File: src/rtl/serial_subtractor.sv
// serial_subtractor
//   Bit-serial subtractor computing (a - b) mod 2^WIDTH, LSB first, one bit per
//   clock, through a registered borrow chain. A start/done handshake lets a
//   sequencing FSM or a driver issue one subtraction every WIDTH+2 cycles.
//
// Ports
//   clk     : clock, all state changes on the rising edge
//   rst     : synchronous active-high reset
//   start   : request a subtraction, accepted only while idle
//   a, b    : minuend / subtrahend, captured on the accepting edge
//   busy    : high while bits are being processed
//   done    : one-cycle pulse when diff/borrow have just been updated
//   diff    : (a - b) mod 2^WIDTH, held until the next completion
//   borrow  : final borrow out, 1 iff a < b (unsigned), held with diff
module serial_subtractor #(
  parameter int WIDTH = 8
) (
  input  logic             clk,
  input  logic             rst,
  input  logic             start,
  input  logic [WIDTH-1:0] a,
  input  logic [WIDTH-1:0] b,
  output logic             busy,
  output logic             done,
  output logic [WIDTH-1:0] diff,
  output logic             borrow
);

  // A one-bit counter is kept for WIDTH = 1; it simply stays at zero.
  localparam int CNT_W = (WIDTH > 1) ? $clog2(WIDTH) : 1;
  localparam logic [CNT_W-1:0] CNT_LAST = CNT_W'(WIDTH - 1);

  typedef enum logic [1:0] {
    S_IDLE  = 2'd0,
    S_SHIFT = 2'd1,
    S_DONE  = 2'd2
  } state_t;

  state_t           state_q, state_d;
  logic [WIDTH-1:0] sa_q, sa_d;
  logic [WIDTH-1:0] sb_q, sb_d;
  logic [WIDTH-1:0] sr_q, sr_d;
  logic [WIDTH-1:0] diff_q, diff_d;
  logic             br_q, br_d;
  logic             borrow_q, borrow_d;
  logic [CNT_W-1:0] cnt_q, cnt_d;

  logic             d_bit;
  logic             br_n;

  // Full-subtractor difference bit.
  function automatic logic sub_diff(input logic x, input logic y, input logic bin);
    return x ^ y ^ bin;
  endfunction

  // Full-subtractor borrow out: borrow when y exceeds x, or when they are
  // equal and a borrow is already pending.
  function automatic logic sub_borrow(input logic x, input logic y, input logic bin);
    return (~x & y) | (~(x ^ y) & bin);
  endfunction

  // Shift right by one with a new MSB; written without part-selects so it
  // stays legal for WIDTH = 1.
  function automatic logic [WIDTH-1:0] shift_in_msb(input logic [WIDTH-1:0] v,
                                                    input logic msb);
    logic [WIDTH-1:0] r;
    r = v >> 1;
    r[WIDTH-1] = msb;
    return r;
  endfunction

  assign d_bit = sub_diff(sa_q[0], sb_q[0], br_q);
  assign br_n  = sub_borrow(sa_q[0], sb_q[0], br_q);

  always_comb begin
    state_d  = state_q;
    sa_d     = sa_q;
    sb_d     = sb_q;
    sr_d     = sr_q;
    br_d     = br_q;
    cnt_d    = cnt_q;
    diff_d   = diff_q;
    borrow_d = borrow_q;

    case (state_q)
      S_IDLE: begin
        if (start) begin
          sa_d    = a;
          sb_d    = b;
          br_d    = 1'b0;
          cnt_d   = '0;
          sr_d    = '0;
          state_d = S_SHIFT;
        end
      end

      S_SHIFT: begin
        sr_d = shift_in_msb(sr_q, d_bit);
        sa_d = sa_q >> 1;
        sb_d = sb_q >> 1;
        br_d = br_n;
        if (cnt_q == CNT_LAST) begin
          // Publish the completed word, including the bit produced this edge.
          diff_d   = shift_in_msb(sr_q, d_bit);
          borrow_d = br_n;
          state_d  = S_DONE;
        end else begin
          cnt_d = cnt_q + CNT_W'(1);
        end
      end

      S_DONE: begin
        state_d = S_IDLE;
      end

      default: begin
        state_d = S_IDLE;
      end
    endcase
  end

  always_ff @(posedge clk) begin
    if (rst) begin
      state_q  <= S_IDLE;
      sa_q     <= '0;
      sb_q     <= '0;
      sr_q     <= '0;
      br_q     <= 1'b0;
      cnt_q    <= '0;
      diff_q   <= '0;
      borrow_q <= 1'b0;
    end else begin
      state_q  <= state_d;
      sa_q     <= sa_d;
      sb_q     <= sb_d;
      sr_q     <= sr_d;
      br_q     <= br_d;
      cnt_q    <= cnt_d;
      diff_q   <= diff_d;
      borrow_q <= borrow_d;
    end
  end

  assign busy   = (state_q == S_SHIFT);
  assign done   = (state_q == S_DONE);
  assign diff   = diff_q;
  assign borrow = borrow_q;

endmodule
File: config.mk
export PLATFORM = asap7
export DESIGN_NAME = serial_subtractor
export DESIGN_NICKNAME = d
export VERILOG_FILES = /design/src/rtl/serial_subtractor.sv
export SDC_FILE = /design/constraint.sdc
export NUM_CORES = 1
export LEC_CHECK = 0
export ABC_AREA = 1
export BUFFER_PORTS_ARGS = -buffer_cell BUFx2_ASAP7_75t_R
export CORE_ASPECT_RATIO = 1.4
export CORE_MARGIN = 1
export CORE_UTILIZATION = 35
export CORNER = BC
export CTS_CLUSTER_DIAMETER = 15
export DETAILED_ROUTE_END_ITERATION = 10
export PLACE_DENSITY = 0.56
export REMOVE_ABC_BUFFERS = 1
export SETUP_SLACK_MARGIN = 20.0
export SYNTH_ARGS = -nofsm -noshare
export SYNTH_HDL_FRONTEND = slang
export SYNTH_SLANG_ARGS = --single-unit
File: constraint.sdc
# times in ps, capacitances in fF
create_clock -name clk -period 203 [get_ports clk]
set_input_delay 20.3 -clock clk [delete_from_list [all_inputs] [get_ports clk]]
set_output_delay 20.3 -clock clk [all_outputs]
set_load 5 [all_outputs]
Word level (Yosys, flattened, before mapping)
Cells that the tools add are included.

Output and inout bits: 11. Flip-flop bits (word level): 39. Input bits: 19.

Reductions and logical operators: 6. Bitwise gates (word level): 7. Add/sub/neg operators: 1. Equality and inequality tests: 6. Mux-type cells: 14.

Operator list (count): $pmux W8 S2 (3); $mux W8 (3); $mux W3 (2); $pmux W3 S2 (1); $reduce_and A2 Y1 (3); $mux W2 (2); $ne A2 B2 Y1 const B (2); $pmux W2 S2 (1); $add A3 B1 Y3 const B (1); $eq A3 B3 Y1 const B (1); $reduce_and A3 Y1 (1); $and A1 B1 Y1 (2); $eq A2 B1 Y1 const B (1); $eq A2 B2 Y1 const B (1); $logic_not A2 Y1 (1); $ne A2 B1 Y1 const B (1); $not A1 Y1 (2); $pmux W1 S2 (1); $reduce_bool A2 Y1 (1); $xor A1 B1 Y1 (2); $mux W1 (1); $or A1 B1 Y1 (1).

Longest topological paths before layout
Gate-level depths: netlist of run 1.

Word-level depth: 5. Depth in mapped cells: 7. Depth with buffers taken out: 5.

Worst setup path after synthesis of run 1
Ideal clock, no wire load.

Path type: reg-to-reg. Start point: register state_q[1]. End point: register sa_q[6]. Setup slack: 53.6 ps. Stages on the path, launching flop included: 7. Required time: 187.6 ps. Setup time: 15.4 ps. Data arrival time: 134.0 ps. Path buffers: 1. Period minus slack after synthesis: 149.4 ps. Cell sequence: DFFHQNx1 > INVx2 > AOI21x1 > INVx4 > BUFx6f > AO21x1 > AOI21x1.

Cells in the longest elaborated chain, start to end: 3. Elaborated cells on any way between the ends: 6.

Ends and longest elaborated chain: from (decl) (RTL line 39) `state_t state_q, state_d;`; from (signal assigned) (RTL line 133) `state_q <= state_d;`; $eq A2 B1 Y1 or $logic_not A2 Y1 (tied branches) (RTL line 85) `case (state_q)`; $reduce_bool A2 Y1 (no line) or $ne A2 B2 Y1 (tied branches); $reduce_and A2 Y1 (no line); to (signal assigned) (RTL line 125) `sa_q <= '0;`; to (signal assigned) (RTL line 134) `sa_q <= sa_d;`; to (decl) (RTL line 40) `logic [WIDTH-1:0] sa_q, sa_d;`.

Parallel ways exist; a longest one is shown, timed or not. A chain may end at the register's enable or synchronous reset.

Final worst setup path of run 1
Start point: register state_q[0]. End point: output busy.

Cells in the longest elaborated chain, start to end: 1.

Ends and longest elaborated chain: $eq A2 B1 Y1 (RTL line 144) `assign busy = (state_q == S_SHIFT);`; to (decl) (RTL line 23) `output logic busy,`.

No other way between the ends.

==> results of run 1 <==
[tightest hold or removal path: cells and delay by family]
family                 cells  cell delay [ps]
buffers and inverters      2               23
AOI/OAI and AO/OA          1                7
and+or+nand+nor            1                6
[cell usage in the layout, fill, tap and decap left out]
cell / synthesis / layout
BUFx2: 6 / 51
AOI21x1: 40 / 40
DFFHQNx1: 38 / 38
NOR2x1: 27 / 27
INVx1: 18 / 18
AO21x1: 14 / 14
OAI21x1: 10 / 10
OR3x1: 9 / 9
BUFx3: 3 / 8
OA22x2: 7 / 7
INVx2: 3 / 3
NAND2x1: 4 / 3
NAND2x2: 1 / 2
AOI22x1: 2 / 2
OA21x2: 2 / 2
INVx4: 1 / 1
NOR2x2: 1 / 1
AND4x1: 1 / 1
AND3x1: 1 / 1
AOI211x1: 1 / 1
XOR2x2: 1 / 1
FAx1: 1 / 1
BUFx12: 0 / 1
BUFx4f: 1 / 1
BUFx6f: 4 / 1
[stage by stage]
| stage | area, sq um | utilization [%] | total power, uW | cells | TNS, ps |
|---|---|---|---|---|---|
| finish | 32.4 | 44.1 | 583 | 318 | 0 |
| global route | 32.4 | 44.1 | 600 | 318 | 0 |
| CTS | 32.4 | 44.1 | 588 | 318 | 0 |
| detailed placement | 30.2 | 41.2 | 408 | 292 | 0 |
| global placement | 30.2 | 41.2 | 407 | 292 | 0 |
| floorplan | 25.2 | - | 383 | 182 | -2436 |
[cells by family (layout without fill, tap and decap cells)]
| group | after synthesis | after routing | synth area share [%] |
|---|---|---|---|
| xor+xnor | 1 | 1 | 0.602 |
| fa+ha+maj | 1 | 1 | 0.767 |
| flops | 38 | 38 | 41.6 |
| compound gates | 76 | 76 | 32.9 |
| buf+inv | 36 | 84 | 9.20 |
| simple gates | 44 | 44 | 15.0 |
[routing by layer]
metal | track usage, % | up-vias | part of all wire (%) | wire length, microns
M7 | 0 | - | 0 | 0
M6 | 0 | 0 | 0 | 0
M5 | 2.17 | 0 | 5.2 | 22
M4 | 1.67 | 23 | 4.9 | 21
M3 | 10.0 | 45 | 49 | 211
M2 | 10.3 | 908 | 40 | 172
M1 | - | 741 | - | -
[registers in the layout, summed over array words and instances, names as in the netlist]
name,count
borrow,1
br_q,1
cnt_q,3
diff,8
sa_q,8
sb_q,8
sr_q,7
state_q,2
[repair_timing]
action | CTS | global route
hold buffers | 16 | 0
endpoints found under the hold margin | 16 | 0
setup endpoints to repair | 1 | 0
setup buffers | 2 | 0
[worst max path at each step]
stage          slack (ps)               endpoint                     from  depth (start not counted)
2_1_floorplan         -92  cnt_q[1]$_SDFFE_PP0P_  state_q[1]$_SDFFE_PP0P_                          4
3_3_place_gp           37   sa_q[5]$_SDFFE_PP0P_  state_q[1]$_SDFFE_PP0P_                          5
3_5_place_dp           34   sb_q[5]$_SDFFE_PP0P_  state_q[1]$_SDFFE_PP0P_                          5
4_1_cts                39                   busy  state_q[0]$_SDFFE_PP0P_                          4
5_1_grt                34   sa_q[1]$_SDFFE_PP0P_  state_q[1]$_SDFFE_PP0P_                          5
6_report               40                   busy  state_q[0]$_SDFFE_PP0P_                          4
[report_power, final]
part / switching, uW / internal [uW] / leakage (uW)
clock: 94.6 / 84.5 / 0.000576
sequential: 10.2 / 296 / 0.00619
combinational: 56.7 / 41.5 / 0.0104
total: 162 / 422 / 0.0172
[layout make-up]
type	instances	area (sq um)	share of cell area, %
tap	74	2.16	6.67
clock buffer	8	0.787	2.43
multi-input combinational	122	13.2	40.6
inverter	22	1.05	3.24
sequential	38	11.1	34.2
timing repair buffer	54	4.13	12.8
==> flow_summary_export.csv, run 1 <==
group,metric,value,unit
status,status,"completed",
sta,hold_viol,0,
route,wl_per_cell,1.34,microns
power_and_ir_drop,ir_drop,0.00366,V
placed_design,dp_slack,34.4,ps
sta,holdWs,4.13,ps
die,die-height,12.3,microns
die,core,73.4,sq um
sta,period_needed,163,ps
logic_synthesis,synthArstFlopShare,0,%
sta,period_share,80.4,%
final_layout,area_growth,21.5,%
clock_tree,cts_made_buffers,5,
run,drv_cap,0,
clock_tree,cts_sinks,38,
route,drt_iter0_markers,49,
global_routing,grt.overflow.total,0,
sta,setup_ws,39.8,ps
logic_synthesis,synth_cell_types,24,
final_layout,diodes,0,
worst_setup_path,start_kind,"register",
clock_tree,cts-root-buf,"BUFx2",
logic_synthesis,yosys-top-cells-count,"40 x AOI21x1, 38 x DFFHQNx1, 27 x NOR2x1",
min_path,hold_path_end,"sb_q[7]$_SDFFE_PP0P_",
worst_setup_path,rr_worst_depth,6,
clock_tree,clk_latency,39,ps
worst_setup_path,critical_path_class,"register to output pin",
min_path,hold_class,"primary input to register",
sta,maxSlewHeadroom,74.5,%
route,dr_total_vias,1717,
worst_setup_path,slowest_delay,50,ps
global_routing,grt_pass1_wl,746,microns
route,finalWirelength,427,microns
placed_design,portBuffers,29,
worst_setup_path,slowest_stage,"DFFHQNx1",
worst_setup_path,crit_chain,"INVx2 > NAND2x2 > INVx2 > BUFx2",
logic_synthesis,synth_area_leaders,"DFFHQNx1 42%, AOI21x1 18%, NOR2x1 8.9%",
power_and_ir_drop,powerDensity,18000,mW/mm^2
clock_tree,cts_tree,"done",
worst_setup_path,r2r_slack,41,ps
die,ios,30,
route,drc,0,
logic_synthesis,synth_warnings,1,
worst_setup_path,r2r_start,"state_q[0]$_SDFFE_PP0P_",
logic_synthesis,ys_seq_area_share,41.6,%
route,postRouteAntennaNets,0,
route,drt-pass1-iter-count,2,
logic_synthesis,synth_cells,196,
worst_setup_path,worst_ep_required_time,183,ps
min_path,worstHoldPathCells,4,
global_routing,first_global_vias,1763,
sta,timing.fmax,6130,MHz
placed_design,dpl.hpwl,303,microns
die,die_area,115,sq um
logic_synthesis,synth_area,26.6,sq um
clock_tree,clock_path_buffers,2,
sta,slew_violations,0,
clock_tree,clk_pin_slew,26,ps
power_and_ir_drop,leakage,0.0172,uW
logic_synthesis,synth_top_area_share,41.6,%
final_layout,n_fill_cell,398,
placed_design,routabilityCongestion,0.505,
logic_synthesis,synth_ff_type,"DFFHQNx1",
final_layout,drive_gt1_share,32.4,%
worst_setup_path,cp_top_family,"flip-flops",
sta,rsz0062_at_grt,"false",
sta,finalClockSkew,3.46,ps
route,vias_per_cell,5.40,
global_routing,grt_util_all_layers,4.96,%
worst_setup_path,cp.arrival,143,ps
final_layout,nNetsFinal,263,
min_path,min-delay-start,"b[7]",
global_routing,grt_max_degree,25,
logic_synthesis,synthMostInstantiatedCell,"AOI21x1",
worst_setup_path,endpoint_kind,"output pin",
worst_setup_path,r2r-end,"diff[6]$_SDFFE_PP0P_",
logic_synthesis,avgSynthCellArea,0.136,sq um
die,start_util,36.3,%
worst_setup_path,cp_num_buf_inv,3,
worst_setup_path,crit_top_cell,"INVx2",
logic_synthesis,synth_largest_area_cell,"DFFHQNx1",
die,die_w,9.37,microns
clock_tree,ctsResizeCount,0,
worst_setup_path,cp_max_fo,3,
logic_synthesis,ys_seq_elements,38,
die,fp-row-count,37,
sta,tightest_slew,81.6,ps
sta,setup_viol,0,
clock_tree,htreeDepth,2,
(Power assumes the default switching activity.)
==> run 2, diff against run 1 <==
--- a/config.mk
+++ b/config.mk
@@ -5,7 +5,7 @@
 export SDC_FILE = /design/constraint.sdc
 export NUM_CORES = 1
 export LEC_CHECK = 0
-export ABC_AREA = 1
+export ABC_AREA = 0
 export BUFFER_PORTS_ARGS = -buffer_cell BUFx2_ASAP7_75t_R
 export CORE_ASPECT_RATIO = 1.4
 export CORE_MARGIN = 1
==> constraint.sdc (replaced) <==
# times in ps, capacitances in fF
create_clock -name clk -period 155 [get_ports clk]
set_input_delay 15.5 -clock clk [delete_from_list [all_inputs] [get_ports clk]]
set_output_delay 15.5 -clock clk [all_outputs]
set_load 5 [all_outputs]
==> run 2 against run 1 <==
Net effect: combinational power is 40% higher; global-route usage up 0.22 points; sequential cell count did not move; count of clock-buffer cells in the layout stayed put; critical endpoint is now diff[7]$_SDFFE_PP0P_; largest cell class unchanged.
==> flow_summary_export.csv, run 2 <==
group,metric,value,unit
status,status,"completed",
clock_tree,clock_path_buffers,2,
clock_tree,cts-root-buf,"BUFx2",
logic_synthesis,ys_seq_elements,38,
worst_setup_path,worst_ep_required_time,186,ps
sta,maxSlewHeadroom,82.1,%
route,drt_iter0_markers,28,
final_layout,utilization,48.3,%
die,ios,30,
sta,tightest_slew,57.4,ps
logic_synthesis,synth_area,25.1,sq um
route,drt-pass1-iter-count,4,
logic_synthesis,synth_ff_type,"DFFHQNx1",
route,vias_per_cell,5.51,
logic_synthesis,synth_cells,177,
global_routing,grt_max_degree,20,
logic_synthesis,synthArstFlopShare,0,%
global_routing,grt_pass1_wl,748,microns
worst_setup_path,slowest_stage,"DFFHQNx1",
logic_synthesis,synthMostInstantiatedCell,"DFFHQNx1",
logic_synthesis,avgSynthCellArea,0.142,sq um
final_layout,diodes,0,
logic_synthesis,ys_seq_area_share,44.1,%
global_routing,grt_util_all_layers,5.17,%
clock_tree,htreeDepth,2,
logic_synthesis,synth_largest_area_cell,"DFFHQNx1",
worst_setup_path,cp_max_fo,19,
sta,period_needed,151,ps
die,fp-row-count,36,
die,start_util,36.3,%
worst_setup_path,crit_chain,"OR3x1 > OR3x1 > BUFx6f > NAND2x1 > OA211x2",
clock_tree,cts_made_buffers,5,
sta,period_share,97.4,%
worst_setup_path,critical_path_class,"register to register",
sta,timing.fmax,6630,MHz
min_path,hold_class,"primary input to register",
route,postRouteAntennaNets,0,
placed_design,routabilityCongestion,0.512,
die,core,69.3,sq um
logic_synthesis,synth_warnings,1,
run,drv_cap,0,
sta,finalClockSkew,2.51,ps
die,die_w,9.16,microns
worst_setup_path,cp.arrival,182,ps
placed_design,portBuffers,29,
sta,hold_viol,0,
placed_design,dpl.hpwl,289,microns
route,wl_per_cell,1.38,microns
final_layout,layout_common_cells,"47 x BUFx2, 38 x DFFHQNx1, 24 x NAND2x1, 23 x INVx1, 19 x BUFx3",
final_layout,n_fill_cell,371,
clock_tree,clk_latency,38,ps
final_layout,area_growth,33.1,%
route,finalWirelength,436,microns
power_and_ir_drop,leakage,0.0205,uW
final_layout,final_common_cell,"BUFx2",
final_layout,nNetsFinal,263,
logic_synthesis,yosys-top-cells-count,"38 x DFFHQNx1, 24 x INVx1, 24 x NAND2x1",
global_routing,first_global_vias,1752,
die,die_area,110,sq um
worst_setup_path,slowest_delay,42,ps
worst_setup_path,start_kind,"register",
sta,setup_viol,0,
clock_tree,cts_tree,"done",
route,drc,0,
worst_setup_path,crit_top_cell,"OR3x1",
global_routing,grt.overflow.total,0,
clock_tree,cts_sinks,38,
clock_tree,clk_pin_slew,25,ps
logic_synthesis,synth_top_area_share,44.1,%
die,die-height,12.0,microns
final_layout,drive_gt1_share,51.6,%
power_and_ir_drop,powerDensity,22900,mW/mm^2
sta,rsz0062_at_grt,"true",
power_and_ir_drop,ir_drop,0.00492,V
logic_synthesis,synth_area_leaders,"DFFHQNx1 44%, AOI221x1 9.7%, NAND2x1 8.4%",
power_and_ir_drop,totalPowerFinal,766,uW
worst_setup_path,endpoint_kind,"register",
sta,slew_violations,0,
logic_synthesis,synth_cell_types,23,
route,dr_total_vias,1742,
run 2: cell type report:
type                            count  area, sq um  share of cell area, %
Clock buffer                        8        0.787                   2.35
Inverter                           25         1.12                   3.36
Multi-Input combinational cell    101         11.7                   35.1
Sequential cell                    38         11.1                   33.1
Tap cell                           72         2.10                   6.27
Timing Repair Buffer               72         6.63                   19.8
run 2: worst paths after layout:
path	start	to	slack (ps)	cells past startpoint
setup reg to reg	cnt_q[2]$_SDFFE_PP0P_	diff[7]$_SDFFE_PP0P_	4	5
setup / recovery	cnt_q[2]$_SDFFE_PP0P_	diff[7]$_SDFFE_PP0P_	4	5
hold reg to reg	cnt_q[2]$_SDFFE_PP0P_	cnt_q[2]$_SDFFE_PP0P_	42	1
hold / removal	b[5]	sb_q[5]$_SDFFE_PP0P_	3	3
run 2: stage by stage:
| stage | TNS, ps | hold slack [ps] | std cells | area (sq um) | setup WS [ps] |
|---|---|---|---|---|---|
| floorplan | -1029 | 10.8 | 164 | 23.8 | -53.5 |
| global placement | 0 | 37.3 | 277 | 29.3 | 6.06 |
| detailed placement | 0 | 37.5 | 277 | 29.3 | 4.41 |
| CTS | 0 | 1.89 | 315 | 33.1 | 5.98 |
| global route | -0.408 | 0.650 | 316 | 33.5 | -0.408 |
| finish | 0 | 3.09 | 316 | 33.5 | 4.10 |
run 2: worst max-delay path, delay by kind of cell, from the launching register on:
family / cells / cell delay [ps]
AO/OA/AOI/OAI: 1 / 20
buffers and inverters: 1 / 19
flip-flops: 1 / 42
AND/OR/NAND/NOR: 3 / 58
run 2: cell families (layout without fill, tap and decap cells):
logic type / Yosys count / after routing / synth area share, %
flip-flops: 38 / 38 / 44.1
AND/OR/NAND/NOR: 45 / 45 / 15.9
adder cells (fa/ha/maj): 1 / 1 / 0.812
AO/OA/AOI/OAI: 55 / 55 / 29.4
buffers and inverters: 38 / 105 / 9.86
run 2: where the power goes:
| group | total, uW | switching [uW] | internal, uW |
|---|---|---|---|
| combinational | 137 | 62.0 | 74.7 |
| sequential | 397 | 10.4 | 387 |
| clock | 232 | 121 | 111 |
| total | 766 | 194 | 572 |
run 2: repair_timing:
item	in CTS	in global routing
resized for setup	15	6
gates cloned	1	0
setup buffers	15	1
hold endpoints to repair	14	0
pin swaps	11	5
setup endpoints to repair	38	38
hold buffers	14	0
run 2: layer usage:
metal / vias up / global-route usage, % / wire length, microns
M5: 0 / 1.50 / 11
M2: 925 / 10.7 / 180
M1: 740 / - / -
M4: 13 / 2.44 / 29
M3: 64 / 10.6 / 215
M6: 0 / 0 / 0
M7: - / 0 / 0
